### src/rtl/cpu_pkg.sv
// cpu_pkg: shared definitions for the 8-bit CPU sequencing controller.
//   - opcode encodings of the 2-bit op field
//   - bit positions of the instruction fields
//   - FSM state encoding (localparams plus the enum built on them)
package cpu_pkg;

  localparam int INSTR_W = 8;

  // Opcodes, instr[7:6]
  localparam logic [1:0] OP_IN  = 2'b00;
  localparam logic [1:0] OP_OUT = 2'b01;
  localparam logic [1:0] OP_MOV = 2'b10;
  localparam logic [1:0] OP_JMP = 2'b11;

  // Instruction field slices: op | src | dst, with the jump target overlaying src|dst
  localparam int OP_HI  = 7;
  localparam int OP_LO  = 6;
  localparam int SRC_HI = 5;
  localparam int SRC_LO = 3;
  localparam int DST_HI = 2;
  localparam int DST_LO = 0;
  localparam int TGT_HI = 5;
  localparam int TGT_LO = 0;

  // State encoding
  localparam logic [2:0] S_IDLE  = 3'd0;
  localparam logic [2:0] S_LOAD  = 3'd1;
  localparam logic [2:0] S_FETCH = 3'd2;
  localparam logic [2:0] S_WAIT  = 3'd3;
  localparam logic [2:0] S_EXEC  = 3'd4;

  typedef enum logic [2:0] {
    ST_IDLE  = S_IDLE,
    ST_LOAD  = S_LOAD,
    ST_FETCH = S_FETCH,
    ST_WAIT  = S_WAIT,
    ST_EXEC  = S_EXEC
  } cpu_state_e;

endpackage

### src/rtl/cpu_decode.sv
// cpu_decode: purely combinational instruction decoder.
//   instr    : instruction register contents
//   rf_we    : IN or MOV writes the register file
//   rf_wsel  : 1 = write data from register-file read port (MOV), 0 = data_in
//   rf_waddr : dst field
//   rf_raddr : src field
//   out_we   : OUT loads the output register
//   is_jmp   : JMP
//   jmp_tgt  : instr[5:0] resized (zero-extend or truncate) to ADDR_W
// The strobes are raw decodes; the sequencer qualifies them with its EXEC state.
module cpu_decode
  import cpu_pkg::*;
#(
  parameter int ADDR_W = 6
) (
  input  logic [INSTR_W-1:0] instr,
  output logic               rf_we,
  output logic               rf_wsel,
  output logic [2:0]         rf_waddr,
  output logic [2:0]         rf_raddr,
  output logic               out_we,
  output logic               is_jmp,
  output logic [ADDR_W-1:0]  jmp_tgt
);

  logic [1:0] op;

  assign op       = instr[OP_HI:OP_LO];
  assign rf_raddr = instr[SRC_HI:SRC_LO];
  assign rf_waddr = instr[DST_HI:DST_LO];
  assign jmp_tgt  = ADDR_W'(instr[TGT_HI:TGT_LO]);

  always_comb begin
    rf_we   = 1'b0;
    rf_wsel = 1'b0;
    out_we  = 1'b0;
    is_jmp  = 1'b0;
    case (op)
      OP_IN:  rf_we = 1'b1;
      OP_MOV: begin
        rf_we   = 1'b1;
        rf_wsel = 1'b1;
      end
      OP_OUT: out_we = 1'b1;
      OP_JMP: is_jmp = 1'b1;
      default: ;
    endcase
  end

endmodule

### src/rtl/cpu_seq_ctrl.sv
// cpu_seq_ctrl: program-load / fetch-decode-execute sequencer for the 8-bit CPU.
//
// Ports
//   clk, rst          : rising-edge clock, asynchronous active-low reset
//   ram_we            : host load request, one word per cycle on ram_data_in
//   ram_data_in       : instruction word to store while loading
//   pc_recount        : one-cycle pulse, (re)start execution at address 0
//   ram_rdata         : synchronous RAM read data
//   ram_addr/ram_wr/ram_wdata/ram_rd : RAM port
//   rf_we/rf_waddr/rf_raddr/rf_wsel  : register-file controls
//   out_we            : output-register load (datapath loads reg[rf_raddr])
//   running           : high in FETCH, WAIT and EXEC
//
// All inputs are sampled on the rising edge and act on the following cycle.
// Every output is a decode of registered state, so outputs are 0 as soon as
// rst falls and never follow an input combinationally.
//
// RAM read contract: ram_rd is high for the FETCH cycle with ram_addr=pc; the
// RAM returns the word on ram_rdata during the next (WAIT) cycle and it is
// captured into ir at the end of that cycle. There is no back-pressure.
//
// Loading: a sampled ram_we=1 puts the FSM in LOAD for the next cycle, which
// issues ram_wr with the captured word at load_addr. A fresh entry into LOAD
// writes address 0; each further sampled ram_we advances load_addr (mod depth).
module cpu_seq_ctrl
  import cpu_pkg::*;
#(
  parameter int ADDR_W = 6,
  parameter int DATA_W = 8
) (
  input  logic              clk,
  input  logic              rst,
  input  logic              ram_we,
  input  logic [DATA_W-1:0] ram_data_in,
  input  logic              pc_recount,
  input  logic [DATA_W-1:0] ram_rdata,
  output logic [ADDR_W-1:0] ram_addr,
  output logic              ram_wr,
  output logic [DATA_W-1:0] ram_wdata,
  output logic              ram_rd,
  output logic              rf_we,
  output logic [2:0]        rf_waddr,
  output logic [2:0]        rf_raddr,
  output logic              rf_wsel,
  output logic              out_we,
  output logic              running
);

  cpu_state_e        state;
  logic [ADDR_W-1:0] pc;
  logic [ADDR_W-1:0] load_addr;
  logic [DATA_W-1:0] ir;
  logic [DATA_W-1:0] wdata_q;

  logic              dec_rf_we;
  logic              dec_rf_wsel;
  logic [2:0]        dec_rf_waddr;
  logic [2:0]        dec_rf_raddr;
  logic              dec_out_we;
  logic              dec_is_jmp;
  logic [ADDR_W-1:0] dec_jmp_tgt;

  cpu_decode #(.ADDR_W(ADDR_W)) u_decode (
    .instr    (ir),
    .rf_we    (dec_rf_we),
    .rf_wsel  (dec_rf_wsel),
    .rf_waddr (dec_rf_waddr),
    .rf_raddr (dec_rf_raddr),
    .out_we   (dec_out_we),
    .is_jmp   (dec_is_jmp),
    .jmp_tgt  (dec_jmp_tgt)
  );

  // Priority everywhere: ram_we, then pc_recount, then the normal transition.
  // Leaving FETCH/WAIT through either override drops the in-flight
  // instruction before it reaches EXEC, so its strobes never appear.
  always_ff @(posedge clk or negedge rst) begin
    if (!rst) begin
      state     <= ST_IDLE;
      pc        <= '0;
      load_addr <= '0;
      ir        <= '0;
      wdata_q   <= '0;
    end else if (ram_we) begin
      state     <= ST_LOAD;
      pc        <= '0;
      wdata_q   <= ram_data_in;
      load_addr <= (state == ST_LOAD) ? load_addr + 1'b1 : '0;
    end else if (pc_recount) begin
      state <= ST_FETCH;
      pc    <= '0;
    end else begin
      case (state)
        ST_IDLE:  state <= ST_IDLE;
        ST_LOAD:  state <= ST_IDLE;
        ST_FETCH: state <= ST_WAIT;
        ST_WAIT: begin
          ir    <= ram_rdata;
          state <= ST_EXEC;
        end
        ST_EXEC: begin
          pc    <= dec_is_jmp ? dec_jmp_tgt : pc + 1'b1;
          state <= ST_FETCH;
        end
        default: state <= ST_IDLE;
      endcase
    end
  end

  // RAM side
  assign ram_wr    = (state == ST_LOAD);
  assign ram_rd    = (state == ST_FETCH);
  assign ram_addr  = (state == ST_LOAD) ? load_addr : pc;
  assign ram_wdata = wdata_q;
  assign running   = (state == ST_FETCH) || (state == ST_WAIT) || (state == ST_EXEC);

  // Strobes only in EXEC; address/select fields follow ir, which changes only
  // on entry to EXEC, so they hold their last value in every other state.
  assign rf_we    = (state == ST_EXEC) && dec_rf_we;
  assign out_we   = (state == ST_EXEC) && dec_out_we;
  assign rf_wsel  = dec_rf_wsel;
  assign rf_waddr = dec_rf_waddr;
  assign rf_raddr = dec_rf_raddr;

endmodule

### config.mk
export PLATFORM = ihp-sg13g2
export DESIGN_NAME = cpu_seq_ctrl
export DESIGN_NICKNAME = d
export VERILOG_FILES = /design/src/rtl/cpu_pkg.sv /design/src/rtl/cpu_decode.sv /design/src/rtl/cpu_seq_ctrl.sv
export SDC_FILE = /design/constraint.sdc
export NUM_CORES = 1
export LEC_CHECK = 0
export BUFFER_PORTS_ARGS = -buffer_cell sg13g2_buf_2
export CORE_MARGIN = 25
export CORE_UTILIZATION = 40
export DETAILED_ROUTE_END_ITERATION = 6
export MAX_ROUTING_LAYER = Metal4
export PLACE_DENSITY_LB_ADDON = 0.1
export SLEW_MARGIN = 15
export SYNTH_ARGS = -nofsm -noshare
export SYNTH_HDL_FRONTEND = slang
export SYNTH_SLANG_ARGS = --single-unit
### constraint.sdc
create_clock -name clk -period 1 [get_ports clk]
set_input_delay 0.1 -clock clk [delete_from_list [all_inputs] [get_ports clk]]
set_output_delay 0.1 -clock clk [all_outputs]
set_load 0.01 [all_outputs]
==> metrics, run 1 <==
final setup fails=16; skew final=0.00237 ns; CP Launch Type=register; Synth Flop Type=dfrbpq_1; total track usage=6.80%; max cap viols=0; Required @ worst endpoint=0.90 ns; Iteration-0 DRC Markers=60; Metal2 WL=3090 µm; CTS tree=done; worst-path cell chain=nor2_2, nand2_2, buf_8, mux2_1, buf_2; drt drc=0; cell area after synthesis=0.00286 mm²; sw frac=18.5%; critical path class=register to output pin; fillers=382; initial antenna violation count=0; Syn Nets=177; Leakage=212 nW; Setup crit end kind=output pin; DIE AREA=0.0181 mm²; via count=1343; DRT Pass-1 Iters=4; RSZ-0062 raised after global routing=yes; drt total wl=6070 µm; antenna cells=0; Rel. slew slack=91.0%; fin nets=248; Compound-Gate Fraction of Synth Area=10.7%; status=finished, violations left; layout cell share with drive strength beyond 1=31.7%; fin util=53.8%; post-route setup TNS=-0.369 ns; die width=135 µm; failing checks=negative setup slack; gr ovfl total=0; clock slew seen by the registers of the worst setup and hold paths=0.03 ns; Sw Pwr=540 µW; Mapped Cells=157; placed instance count=207; Vias per Instance=5.92; Yosys warning count=1; # H-tree levels=3; cts bufs inserted=9; Clock Path Buffers=2; power share of the clock group=20.8%; routed wire length on Metal4=246 µm; part of the power in combinational logic=14.2%; vias in the first global route=1428; Worst Path Max Fanout=8; Die H=135 µm; commonest cells after routing, fill and taps aside=buf_2 (47), dfrbpq_1 (29), mux2_1 (20); Tcrit/Tclk final=103%; mux cell area share after synthesis=12.7%; GRT busiest layer=Metal2; # Taps=0; final max-slew violation count=0; xor/xnor cell area share of the yosys netlist=0%; worst hold path class=input port to register; row count=21; first-pass GRT wire length=9330 µm; Ports=46; largest family of logic cells by synthesized area=simple AND/OR/NAND/NOR gates; initial core utilization=42.9%; routed len/inst=26.7 µm; WP data arrival=0.93 ns; worst-skew pair later-pin latency=0.22 ns; clock root buffer=buf_4; grt Metal3 use=7.80%; RD Place Congestion=0.614; register area share after synthesis=53.1%; Slowest cell on crit path=dfrbpq_2; ANT nets after route=0; Max Freq=0.967 GHz; sequential share of power=65.0%; Avg Synthesized Cell Area=18.2 µm²; GR Util Metal2=12.2%; register bit count reported by yosys=31; Max rail drop VDD=7260 µV; most common cell after layout, fill and taps aside=buf_2; Multi-input gate area=0.00120 mm²; worst setup margin=-0.0342 ns; Hold Violations, Final=0; I/O Buffers=45; post-route insts no fill=227; Synth cell types=28; Cell Pwr Density=815 mW/mm²; core area=0.00667 mm²; largest net degree at the start of global routing=9; GR Metal4 Demand/Resource=0.0770%; fin crit period=1.03 ns; clock sink total=31; Layout area overhead=25.5%; Critical Path Max Stage Delay=0.19 ns; HPWL after DPL=4680 µm; Register Area=0.00152 mm²; Least-Margin Pin Slew=0.226 ns; hold_buf cts=0; simple-gate share of the synthesized area=18.1%; Cell Int Power=2.38 mW; DR WL Metal3=2730 µm; max-fanout violation count=0
## Yosys cell counts, drive strengths merged (4+ instances only)
cell type   n  area share, %
buf        11            3.7
o21ai      18            5.7
a21oi       6            1.9
nand2      11            2.9
mux2       20             13
nor2b       4            1.5
and2        5            1.6
nand3       6            1.9
nor2        9            2.4
a21o        5            2.2
dfrbpq     31             53
nor3        8            2.5
nand2b      4            1.5
inv         9            1.7
## path summary, 6_finish.rpt
path / start / to / slack [ns] / cells past startpoint
max: state[1] / ram_addr[4] / -0.03 / 5
min: pc_recount / state[0] / 0.05 / 2
max reg2reg: state[1] / ir[3] / -0.03 / 6
min reg2reg: ram_wdata[4] / ram_wdata[4] / 0.32 / 1
max in group asynchronous: rst / pc[2] / 0.57 / 3
min in group asynchronous: rst / ram_wdata[1] / 0.11 / 1
## final cells by class
class	count	share of cell area (%)
inverters	9	1.42
clock inverters	1	0.152
repair buffers	71	19.0
multi-input cells	106	33.4
flip-flops and latches	31	42.4
clock buffers	9	3.64
## cells by family after synthesis
| logic type | count (synthesis) |
|---|---|
| AND/OR/NAND/NOR | 55 |
| AO/OA/AOI/OAI | 31 |
| flip-flops | 31 |
| multiplexers | 20 |
| buffers and inverters | 20 |
## critical path, delay by kind of cell, from the launching register on
kind          cells  cell delay, ns
flops             1            0.19
buf+inv           2            0.20
mux               1            0.13
simple gates      2            0.20
## power by group through the flow
stage | Sequential (mW) | Clock [mW] | Combinational, mW
after floorplan | 1.91 | 0 | 0.228
after global placement | 1.92 | 0 | 0.388
after detailed placement | 1.92 | 0 | 0.394
after CTS | 1.91 | 0.624 | 0.404
after global routing | 1.92 | 0.682 | 0.461
final | 1.90 | 0.607 | 0.415
## flip-flops by register name, indices dropped and copies added (netlist names)
| register | cells |
|---|---|
| ir | 8 |
| load_addr | 6 |
| pc | 6 |
| ram_wdata | 8 |
| state | 3 |
## through the flow
step	setup WS, ns	power [mW]	hold slack [ns]	cell area (µm²)
4_1_cts	-0.0556	2.94	0.0519	3490
3_5_place_dp	0.0605	2.32	0.289	3310
6_report	-0.0342	2.92	0.0544	3590
2_1_floorplan	0.216	2.13	0.181	2860
3_3_place_gp	0.113	2.30	0.287	3310
5_1_grt	-0.128	3.06	0.0383	3590
## per-layer routing
layer,vias to the layer above,part of all wire [%]
Metal2,590,51
Metal5,-,0
Metal4,0,4.1
Metal3,48,45
Metal1,705,-
## repair_timing
action	CTS	global route
setup endpoints to repair	10	17
pin swaps	1	3
setup buffers	5	5
resized for setup	4	8
No activity file was read; power rests on OpenSTA's default activity.
==> inputs of run 2 (changes only) <==
--- a/config.mk
+++ b/config.mk
@@ -6,9 +6,9 @@
 export NUM_CORES = 1
 export LEC_CHECK = 0
 export BUFFER_PORTS_ARGS = -buffer_cell sg13g2_buf_2
-export CORE_MARGIN = 25
 export CORE_UTILIZATION = 40
 export DETAILED_ROUTE_END_ITERATION = 6
+export HOLD_SLACK_MARGIN = 0.05
 export MAX_ROUTING_LAYER = Metal4
 export PLACE_DENSITY_LB_ADDON = 0.1
 export SLEW_MARGIN = 15
==> run 2 against run 1 <==
Highest routed layer unchanged. Count of clock-buffer cells in the layout stayed put. Combinational power is 2% lower. Global-route usage is 1.1 points higher. The run still ends with negative setup slack unresolved.
==> metrics, run 2 (synthesis gave the netlist of run 1 again) <==
hold_sp=ram_rdata[7]; clock root buffer=buf_4; Tcrit/Tclk final=100%; fin nets=243; RSZ-0062 raised after global routing=yes; WHS Path Cells=2; drt total wl=5690 µm; worst setup margin=-0.000834 ns; Power Total=2.91 mW; gr ovfl total=0; clock sink total=31; initial core utilization=42.9%; placed instance count=206; worst-path cell chain=nor2_2, nand2_2, buf_2, o21ai_1, buf_2; Ports=46; drt drc=0; Required @ worst endpoint=0.90 ns; Cell Pwr Density=834 mW/mm²; # Taps=0; layout cell share with drive strength beyond 1=30.2%; Slowest cell on crit path=dfrbpq_2; fin util=52.4%; Worst Path Max Fanout=5; DIE AREA=0.0143 mm²; r2r setup slk=0.06 ns; CP Launch Type=register; failing checks=negative setup slack; status=finished, violations left; post-route setup TNS=-0.000834 ns; CTS tree=done; routed len/inst=25.6 µm; Max rail drop VDD=7350 µV; # H-tree levels=3; Rel. slew slack=91.0%; worst hold path class=input port to register; antenna cells=0; Clock Path Buffers=2; commonest cells after routing, fill and taps aside=buf_2 (47), dfrbpq_1 (28), mux2_1 (20); Max Freq=0.999 GHz; die width=120 µm; total track usage=7.91%; worst-skew pair later-pin latency=0.21 ns; core area=0.00667 mm²; Worst Reg-to-Reg Cells=5; crit path buf inv count=2; Layout area overhead=22.1%; max-fanout violation count=0; WP data arrival=0.90 ns; fin crit period=1.00 ns; max cap viols=0; largest net degree at the start of global routing=9; initial antenna violation count=0; via count=1293; final max-slew violation count=0; Setup crit end kind=output pin; cts bufs inserted=9; most common cell after layout, fill and taps aside=buf_2; critical path class=register to output pin; skew final=0.00584 ns; final setup fails=1; I/O Buffers=45; Hold Violations, Final=0; Critical Path Max Stage Delay=0.20 ns; vias in the first global route=1364; RR Endpoint=pc[2]; RD Place Congestion=0.639; HPWL after DPL=4340 µm; dpl ws=0.0806 ns; Least-Margin Pin Slew=0.225 ns; row count=21; origin of the critical flop-to-flop path=ir[6]; first-pass GRT wire length=8730 µm; ANT nets after route=0; CP most frequent cell=buf_2; Iteration-0 DRC Markers=100; Vias per Instance=5.82; post-route insts no fill=222; critical path's top delay family=buffers and inverters; clock slew seen by the registers of the worst setup and hold paths=0.04 ns; worst hold endpoint=ir[7]; DRT Pass-1 Iters=4; Leakage=215 nW; Die H=120 µm
[run 2: changes by cell type in the layout (fill, tap and decap cells not counted), sizes merged]
cell         before  now
buf              80   74
dlygate4sd3       0    1
[run 2: repair_timing]
action | 4_1_cts | 5_1_grt
cloned | 0 | 0
setup endpoints to repair | 9 | 11
hold endpoints to repair | 0 | 1
setup buffers | 3 | 2
hold buffers | 0 | 1
gates resized for setup | 3 | 3
pin swaps | 1 | 1
[run 2: layer usage]
layer | wire [µm] | up-vias | GRT usage, %
Metal1 | - | 697 | -
Metal2 | 3130 | 581 | 14.5
Metal3 | 2500 | 15 | 8.91
Metal4 | 53 | 0 | 0
Metal5 | 0 | - | -
[run 2: metrics by stage]
step                hold WS [ns]  area [µm²]
finish                    0.0756        3490
global route              0.0544        3490
CTS                       0.0526        3440
detailed placement         0.280        3270
global placement           0.270        3270
floorplan                  0.181        2860
[run 2: final cells by class]
cell class / instances / area (µm²)
Inverter: 9 / 49.0
Clock buffer: 9 / 131
Multi-Input combinational cell: 106 / 1190
Sequential cell: 31 / 1520
Timing Repair Buffer: 66 / 597
Clock inverter: 1 / 5.44
Fill cell: 395 / 3180
[run 2: worst max path at each step]
| stage | from | to | cells past startpoint |
|---|---|---|---|
| floorplan | ir[6] | pc[3] | 5 |
| detailed placement | state[1] | ir[3] | 4 |
| CTS | state[2] | ram_addr[5] | 5 |
| global route | state[1] | ram_addr[4] | 5 |
| global placement | state[1] | ir[3] | 4 |
| finish | state[1] | ram_addr[2] | 5 |
[run 2: worst register-to-register path, delay by kind of cell, from the launching register on]
kind / cells / stage delay [ns]
flip-flops: 1 / 0.20
AO/OA/AOI/OAI: 3 / 0.26
buffers and inverters: 1 / 0.15
AND/OR/NAND/NOR: 1 / 0.20
[run 2: power by group]
group | internal, mW | switching [mW]
clock | 0.331 | 0.280
combinational | 0.211 | 0.194
sequential | 1.83 | 0.0634
total | 2.37 | 0.538
==> inputs of run 3 (changes only) <==
--- a/config.mk
+++ b/config.mk
@@ -6,7 +6,7 @@
 export NUM_CORES = 1
 export LEC_CHECK = 0
 export BUFFER_PORTS_ARGS = -buffer_cell sg13g2_buf_2
-export CORE_UTILIZATION = 40
+export CORE_UTILIZATION = 53
 export DETAILED_ROUTE_END_ITERATION = 6
 export HOLD_SLACK_MARGIN = 0.05
 export MAX_ROUTING_LAYER = Metal4
==> run 3 against run 2 <==
The run still ends with negative setup slack unresolved. Global-route usage rose by 1.9 points. Sequential share of layout area fell by 1.1 points. Final area rose by 2.6%. Cell count rose by 2.3%. Core utilization rose by 16 points. Critical path depth did not move. Non-clock buffer count rose by 5.
==> metrics, run 3 (synthesis gave the netlist of run 1 again) <==
placed cell area=0.00326 mm²; core area=0.00524 mm²; Ports=46; max-fanout violation count=0; routed len/inst=25.0 µm; # H-tree levels=3; CP Launch Type=register; CTS tree=done; routed wire length on Metal4=126 µm; DR WL Metal3=2260 µm; Vias per Instance=5.81; DIE AREA=0.0118 mm²; worst hold margin=0.0691 ns; Required @ worst endpoint=0.90 ns; clock sink total=31; Metal2 WL=3300 µm; Worst Path Max Fanout=6; DRT Pass-1 Iters=4; worst-skew pair later-pin latency=0.22 ns; worst hold path class=input port to register; initial antenna violation count=0; Tcrit/Tclk final=100%; Leakage=130 nW; first-pass GRT wire length=8940 µm; layout cell share with drive strength beyond 1=32.6%; fin util=68.4%; crit path buf inv count=2; cts bufs inserted=9; worst setup margin=-0.00139 ns; Iteration-0 DRC Markers=91; largest net degree at the start of global routing=9; post-route insts no fill=227; fillers=241; via count=1320; gr ovfl total=0; # Taps=0; placed instance count=203; Die H=108 µm; r2r setup slk=0.07 ns; Clock Path Buffers=2; drt total wl=5680 µm; failing checks=negative setup slack; Layout area overhead=25.3%; total track usage=9.86%; clock root buffer=buf_4; most common cell after layout, fill and taps aside=buf_2; worst-path cell chain=nor2_2, nand2_2, buf_8, mux2_1, buf_2; RSZ-0062 raised after global routing=yes; Critical Path Max Stage Delay=0.19 ns; critical path's top delay family=flip-flops; post-route setup TNS=-0.00139 ns; clock slew seen by the registers of the worst setup and hold paths=0.04 ns; max cap viols=0; HPWL after DPL=4310 µm; skew final=0.00447 ns; antenna cells=0; drt drc=0; final setup fails=1; fin nets=248; fin crit period=1.00 ns; die width=108 µm; post-route cell area=0.00358 mm²; Cell Pwr Density=817 mW/mm²; Least-Margin Pin Slew=0.233 ns; Max rail drop VDD=10600 µV; RD Place Congestion=0.634; critical path class=register to output pin; status=finished, violations left; final max-slew violation count=0; commonest cells after routing, fill and taps aside=buf_2 (47), dfrbpq_1 (27), mux2_1 (20); Slowest cell on crit path=dfrbpq_2; row count=19; initial core utilization=54.6%; Power Total=2.93 mW; ANT nets after route=0; WP data arrival=0.90 ns; Max Freq=0.999 GHz; Setup crit end kind=output pin; dpl ws=0.0435 ns; I/O Buffers=45; Rel. slew slack=90.7%; Hold Violations, Final=0; vias in the first global route=1390
run 3: layout make-up:
class | count | area, µm² | share of cell area [%]
clock buffer | 9 | 131 | 3.65
clock inverter | 1 | 5.44 | 0.152
inverter | 9 | 49.0 | 1.37
multi-input combinational | 106 | 1210 | 33.7
sequential | 31 | 1530 | 42.6
timing repair buffer | 71 | 666 | 18.6
run 3: metal layers:
layer   GRT usage (%)  part of all wire (%)
Metal2           19.8                    58
Metal3           9.80                    40
Metal5              -                     0
Metal4              0                   2.2
run 3: final timing paths:
| path | start | end | cells past startpoint |
|---|---|---|---|
| worst max-delay path | state[1] | ram_addr[4] | 5 |
| worst min-delay path | ram_data_in[6] | ram_wdata[6] | 2 |
| worst max register to register | state[1] | load_addr[1] | 7 |
| worst min register to register | ram_wdata[7] | ram_wdata[7] | 1 |
| max in group asynchronous | rst | load_addr[1] | 2 |
| min in group asynchronous | rst | ram_wdata[1] | 1 |
run 3: power by group:
group	total (mW)	internal, mW	switching (mW)
Sequential	1.90	1.83	0.0680
Clock	0.612	0.331	0.281
Combinational	0.415	0.223	0.191
run 3: repair_timing:
action,in CTS,in global routing
cloned,0,0
endpoints found under the setup margin,8,12
endpoints found under the hold margin,2,0
hold buffers,2,0
resized for setup,6,8
pin swaps,2,3
setup buffers,7,5
